--- src/rtl/dmem_pkg.sv ---
// dmem_pkg: shared types, byte-mask constants and access-legality helpers for
// the data-memory arbiter.
//   size_e  : requested access size (byte / half / word / illegal)
//   state_e : arbiter FSM state, also driven out on the debug port
package dmem_pkg;

   typedef enum logic [1:0] {
      SZ_BYTE = 2'b00,
      SZ_HALF = 2'b01,
      SZ_WORD = 2'b10,
      SZ_ILL  = 2'b11
   } size_e;

   typedef enum logic [1:0] {
      IDLE   = 2'd0,
      ACCESS = 2'd1,
      RESP   = 2'd2
   } state_e;

   localparam logic [3:0] BMASK_WORD = 4'b1111;
   localparam logic [3:0] BMASK_HALF = 4'b0011;
   localparam logic [3:0] BMASK_BYTE = 4'b0001;

   // The memory shifts the mask to the addressed lane, so the mask is always
   // right-aligned here. An illegal size never writes, so its mask is moot.
   function automatic logic [3:0] size_bmask(input size_e sz);
      case (sz)
         SZ_BYTE: size_bmask = BMASK_BYTE;
         SZ_HALF: size_bmask = BMASK_HALF;
         default: size_bmask = BMASK_WORD;
      endcase
   endfunction

   // Illegal size, or a half/word access that is not naturally aligned.
   function automatic logic access_err(input size_e sz, input logic [1:0] lsb);
      case (sz)
         SZ_BYTE: access_err = 1'b0;
         SZ_HALF: access_err = lsb[0];
         SZ_WORD: access_err = |lsb;
         default: access_err = 1'b1;
      endcase
   endfunction

endpackage

--- src/rtl/rr_arbiter.sv ---
// rr_arbiter: round-robin pick of the first asserted request at or after a
// rotating pointer.
//   i_req   : request vector
//   i_ptr   : index of the highest-priority port this round
//   o_grant : one-hot grant (all zero when no request)
//   o_idx   : index of the granted port
//   o_any   : at least one request present
module rr_arbiter #(
   parameter int NUM_REQ = 2,
   parameter int IDX_W   = 1
) (
   input  logic [NUM_REQ-1:0] i_req,
   input  logic [IDX_W-1:0]   i_ptr,
   output logic [NUM_REQ-1:0] o_grant,
   output logic [IDX_W-1:0]   o_idx,
   output logic               o_any
);

   logic [IDX_W-1:0] k;

   always_comb begin
      o_grant = '0;
      o_idx   = '0;
      o_any   = 1'b0;
      k       = '0;
      // Walk ports starting at the pointer; the first hit wins.
      for (int i = 0; i < NUM_REQ; i++) begin
         k = IDX_W'((int'(i_ptr) + i) % NUM_REQ);
         if (!o_any && i_req[k]) begin
            o_any      = 1'b1;
            o_grant[k] = 1'b1;
            o_idx      = k;
         end
      end
   end

endmodule

--- src/rtl/dmem_arbiter.sv ---
// dmem_arbiter: shares the single-port data memory between NUM_REQ requesters
// (port 0 = core LSU, port 1 = loader/debug), one access in flight.
//   i_clk, i_rst_n            : clock, asynchronous active-low reset
//   i_req_* / o_req_ready     : per-port request channel
//   o_rsp_valid / i_rsp_ready : per-port response channel (only the owner sees valid)
//   o_rsp_rdata / o_rsp_err   : extended load data, misaligned/illegal flag
//   o_mem_*  / i_mem_rdata    : data memory interface (read data lane-shifted to bit 0)
//   o_dbg_state               : current FSM state
//
// Handshake: a transfer happens on a rising edge where valid && ready are both
// high. Requesters hold every request field stable while valid && !ready;
// o_rsp_valid stays high with stable data until the owner returns i_rsp_ready.
module dmem_arbiter
   import dmem_pkg::*;
#(
   parameter int NUM_REQ = 2,
   parameter int ADDR_W  = 11,
   parameter int DATA_W  = 32
) (
   input  logic                            i_clk,
   input  logic                            i_rst_n,
   input  logic [NUM_REQ-1:0]              i_req_valid,
   output logic [NUM_REQ-1:0]              o_req_ready,
   input  logic [NUM_REQ-1:0]              i_req_we,
   input  logic [NUM_REQ-1:0][1:0]         i_req_size,
   input  logic [NUM_REQ-1:0]              i_req_signed,
   input  logic [NUM_REQ-1:0][ADDR_W-1:0]  i_req_addr,
   input  logic [NUM_REQ-1:0][DATA_W-1:0]  i_req_wdata,
   output logic [NUM_REQ-1:0]              o_rsp_valid,
   input  logic [NUM_REQ-1:0]              i_rsp_ready,
   output logic [DATA_W-1:0]               o_rsp_rdata,
   output logic                            o_rsp_err,
   output logic [ADDR_W-1:0]               o_mem_addr,
   output logic [DATA_W-1:0]               o_mem_wdata,
   output logic [3:0]                      o_mem_bmask,
   output logic                            o_mem_wren,
   input  logic [DATA_W-1:0]               i_mem_rdata,
   output state_e                          o_dbg_state
);

   localparam int IDX_W = (NUM_REQ > 1) ? $clog2(NUM_REQ) : 1;

   state_e            state, state_nxt;
   logic [IDX_W-1:0]  rr_ptr, owner, gnt_idx;
   logic [NUM_REQ-1:0] gnt_oh;
   logic              gnt_any;
   logic              lat_we, lat_signed, lat_err;
   size_e             lat_size, req_size;
   logic [DATA_W-1:0] rdata_ext;

   rr_arbiter #(.NUM_REQ(NUM_REQ), .IDX_W(IDX_W)) u_rr (
      .i_req   (i_req_valid),
      .i_ptr   (rr_ptr),
      .o_grant (gnt_oh),
      .o_idx   (gnt_idx),
      .o_any   (gnt_any)
   );

   assign req_size    = size_e'(i_req_size[gnt_idx]);
   assign o_dbg_state = state;

   // Next state and all handshake/strobe outputs. Making wren a pure decode of
   // the state register lets an async reset kill a store mid-access at once.
   always_comb begin
      state_nxt   = state;
      o_req_ready = '0;
      o_rsp_valid = '0;
      o_mem_wren  = 1'b0;
      case (state)
         IDLE: begin
            if (gnt_any) begin
               o_req_ready = gnt_oh;
               state_nxt   = ACCESS;
            end
         end
         ACCESS: begin
            o_mem_wren = lat_we && !lat_err;
            state_nxt  = RESP;
         end
         RESP: begin
            o_rsp_valid[owner] = 1'b1;
            if (i_rsp_ready[owner]) state_nxt = IDLE;
         end
         default: state_nxt = IDLE;
      endcase
   end

   // Zero/sign extension of the lane-shifted read data.
   always_comb begin
      rdata_ext = i_mem_rdata;
      case (lat_size)
         SZ_BYTE: rdata_ext = {{(DATA_W-8){lat_signed & i_mem_rdata[7]}}, i_mem_rdata[7:0]};
         SZ_HALF: rdata_ext = {{(DATA_W-16){lat_signed & i_mem_rdata[15]}}, i_mem_rdata[15:0]};
         default: rdata_ext = i_mem_rdata;
      endcase
   end

   always_ff @(posedge i_clk or negedge i_rst_n) begin
      if (!i_rst_n) begin
         state       <= IDLE;
         rr_ptr      <= '0;
         owner       <= '0;
         lat_we      <= 1'b0;
         lat_signed  <= 1'b0;
         lat_err     <= 1'b0;
         lat_size    <= SZ_BYTE;
         o_rsp_rdata <= '0;
         o_rsp_err   <= 1'b0;
         o_mem_addr  <= '0;
         o_mem_wdata <= '0;
         o_mem_bmask <= BMASK_WORD;
      end else begin
         state <= state_nxt;
         // The memory address/mask/data registers double as the request latch,
         // so they hold their last values outside of a grant.
         if (state == IDLE && gnt_any) begin
            owner       <= gnt_idx;
            rr_ptr      <= (gnt_idx == IDX_W'(NUM_REQ-1)) ? '0 : gnt_idx + 1'b1;
            lat_we      <= i_req_we[gnt_idx];
            lat_signed  <= i_req_signed[gnt_idx];
            lat_size    <= req_size;
            lat_err     <= access_err(req_size, i_req_addr[gnt_idx][1:0]);
            o_mem_addr  <= i_req_addr[gnt_idx];
            o_mem_wdata <= i_req_wdata[gnt_idx];
            o_mem_bmask <= size_bmask(req_size);
         end
         if (state == ACCESS) begin
            o_rsp_err   <= lat_err;
            o_rsp_rdata <= (lat_err || lat_we) ? '0 : rdata_ext;
         end
      end
   end

endmodule

--- config.mk ---
export PLATFORM = asap7
export DESIGN_NAME = dmem_arbiter
export DESIGN_NICKNAME = d
export VERILOG_FILES = /design/src/rtl/dmem_pkg.sv /design/src/rtl/rr_arbiter.sv /design/src/rtl/dmem_arbiter.sv
export SDC_FILE = /design/constraint.sdc
export NUM_CORES = 1
export LEC_CHECK = 0
export BUFFER_PORTS_ARGS = -buffer_cell BUFx2_ASAP7_75t_R
export CAP_MARGIN = 25
export CORE_MARGIN = 0.75
export CORE_UTILIZATION = 48
export CORNER = TC
export CTS_CLUSTER_DIAMETER = 15
export DETAILED_ROUTE_END_ITERATION = 12
export PLACE_DENSITY = 0.8
export SLEW_MARGIN = 15
export SYNTH_ARGS = -nofsm -noshare
export SYNTH_HDL_FRONTEND = slang
export SYNTH_SLANG_ARGS = --single-unit
--- constraint.sdc ---
# times in ps, capacitances in fF
create_clock -name i_clk -period 255 [get_ports i_clk]
set_input_delay 38.25 -clock i_clk [delete_from_list [all_inputs] [get_ports i_clk]]
set_output_delay 38.25 -clock i_clk [all_outputs]
set_load 1 [all_outputs]
==> impl_metrics.toml <==
[drt]
viasPerCell = 6.532
drtIter0Drc = 128
drc_errors = 0
wirelength_mm = 1.628
wl_per_cell_um = 1.918
drt_pass1_iterations = 4
final_antenna_net_count = 0
vias = 5546

[finish]
diodes = 0
layout.nets = 894
drive_above_1_share_pct = 57.63
syn_to_final_growth_pct = 52.30
final_area_um2 = 90.69

[clock_tree]
clk_pin_slew_ps = 26
root_buffer = "BUFx4"
clock_latency_ps = 63
cts_inserted_buffers = 9
cts_sinks = 87
cts.path.max_buffers = 2
htreeDepth = 3
cts_tree = "built"

[critical_path]
required_ps = 217
end_kind = "primary output"
slowest_delay_ps = 64
r2r_slack_ps = 5
crit_start = "o_dbg_state[1]"
arrival_ps = 229
critPathSlowestCell = "DFFASRHQNx1"
start_kind = "register"
r2r-end = "o_mem_addr[10]"
reg2reg_from = "o_dbg_state[0]"
endpoint = "o_mem_wren"
cpMostUsedCell = "BUFx3"
cp_cell_sequence = "BUFx3 -> INVx3 -> OR3x1 -> NOR2x1 -> BUFx3"
path_max_fanout = 3
critPathKind = "reg -> out"
reg2reg_depth = 6

[synthesis]
synth_area_leaders = "DFFASRHQNx1 55%, AO222x2 13%, AO22x2 7.3%"
yosysMostFrequentCell = "INVx1"
synthCells = 355
synth_cell_types = 26
yosys.area.top_type_share_pct = 55.39
synth_ff_type = "DFFASRHQNx1"
synth_area_um2 = 59.55
ys_async_sr_fraction_pct = 100.0
synth_seq_area_share_pct = 55.39
synthTopCellsByCount = "88 x INVx1, 87 x DFFASRHQNx1, 43 x AO222x2"
synth.largest_area_cell = "DFFASRHQNx1"
yosysWarnings = 1
syn_avg_cell_area_um2 = 0.1677
synth-seq-cells = 87

[sta]
fin_ws_ps = -12.00
max_slew_margin_pct = 67.48
max_freq_mhz = 3745
final.setup.tns_ps = -26.55
worst_pin_slew_ps = 104.1
holdWs_ps = 7.063
final-setup-viol-count = 3
rsz0062_at_grt = "yes"
hold_viol_final = 0
finalCritPeriodShare_pct = 104.7
final.min_clock_period_ps = 267.0
fin_skew_ps = 3.731
drv_slew = 0

[die]
core_um2 = 123.1
fp-row-count = 41
die-area_um2 = 159.7
start_util_pct = 48.35
io_pins = 219
die_w_um = 12.64
die_h_um = 12.64

[placed_design]
dpl.hpwl_mm = 1.106
place_congestion = 0.6014
post_dp_cell_area_um2 = 80.53
port_buffers = 217
pre_cts_ws_ps = 27.29

[worst_hold_path]
hp-class = "in -> reg"

[flow_run]
cap_violations = 0

[grt]
grt_pass1_wl_mm = 2.480
track_usage_pct = 11.93
grt.overflow.total = 0
grt_max_degree = 41
grt_pass1_vias = 5214

[power]
ir_worst_vdd_mv = 11.17
leakagePower_uw = 0.06201
power_per_cell_area_mw_per_mm2 = 22440

[status]
status = "finished with violations"
violations = "negative setup slack"
sequential cells by signal, summed over array words and instances, names as in the netlist:
name / cells
o_dbg_state: 2
lat_size: 2
o_mem_addr: 11
rr_ptr: 1
lat_we: 1
o_rsp_err: 1
lat_err: 1
o_rsp_rdata: 32
o_mem_wdata: 32
owner: 1
lat_signed: 1
o_mem_bmask: 2
where the power goes:
group / switching (uW) / internal (uW)
registers: 69.4 / 640
logic: 495 / 573
clock network: 132 / 126
layout make-up:
class	count	area, um2
clock buffers	15	1.750
flip-flops and latches	87	32.98
well taps	82	2.391
inverters	89	3.937
fillers	566	32.46
clock inverters	1	0.08748
repair buffers	336	25.53
multi-input cells	151	20.16
tie cells	88	3.849
metrics by stage:
step / power [uW] / util (%) / instances
finish: 2035 / 73.64 / 849
global route: 2105 / 73.64 / 849
CTS: 1994 / 71.29 / 812
detailed placement: 1697 / 65.39 / 728
global placement: 1683 / 65.39 / 728
floorplan: 1406 / - / 442
repair_timing:
action                     in CTS  in global routing
hold endpoints to repair       68                 26
hold buffers                   64                 34
pin swaps                       3                  1
setup buffers                   5                  4
resized for setup               9                  5
setup endpoints to repair       3                 36
placed cells by master, fill, tap and decap left out, drive strengths merged:
master / instances
OA21: 4
AO22: 49
NOR2: 2
BUF: 351
DFFASRHQN: 87
AO221: 2
INV: 90
OAI21: 1
NAND2: 7
AND3: 8
OR3: 2
AOI21: 3
AOI211: 1
AO222: 43
OR2: 3
TIEHI: 88
AO21: 19
AND2: 5
OA211: 2
per-layer routing:
| layer | wire length, um | global-route usage (%) |
|---|---|---|
| M3 | 775 | 22.11 |
| M5 | 115 | 6.120 |
| M6 | 0 | 0 |
| M7 | 0 | 0 |
| M4 | 229 | 4.762 |
| M2 | 507 | 26.49 |
worst min path at each step:
stage	from	to	slack (ps)	cells after the start
2_1_floorplan	i_rst_n	o_mem_bmask[1]	12	0
3_3_place_gp	i_rst_n	o_rsp_rdata[23]	50	1
3_5_place_dp	i_rst_n	o_rsp_rdata[23]	50	1
4_1_cts	i_req_wdata[12]	o_mem_wdata[12]	0.001	2
5_1_grt	i_mem_rdata[6]	o_rsp_rdata[6]	2	3
6_report	i_mem_rdata[6]	o_rsp_rdata[6]	7	3
critical path: cells and delay by family (launching register included):
kind          cells  cell delay [ps]
flops             1               64
simple gates      2               49
buf+inv           3               52
logic make-up after synthesis:
| family | count (synthesis) | synth area share [%] |
|---|---|---|
| AO/OA/AOI/OAI | 124 | 29.60 |
| buffers and inverters | 116 | 10.87 |
| flip-flops | 87 | 55.39 |
| other | 1 | 0.07346 |
| AND/OR/NAND/NOR | 27 | 4.065 |
(Power assumes the default switching activity.)
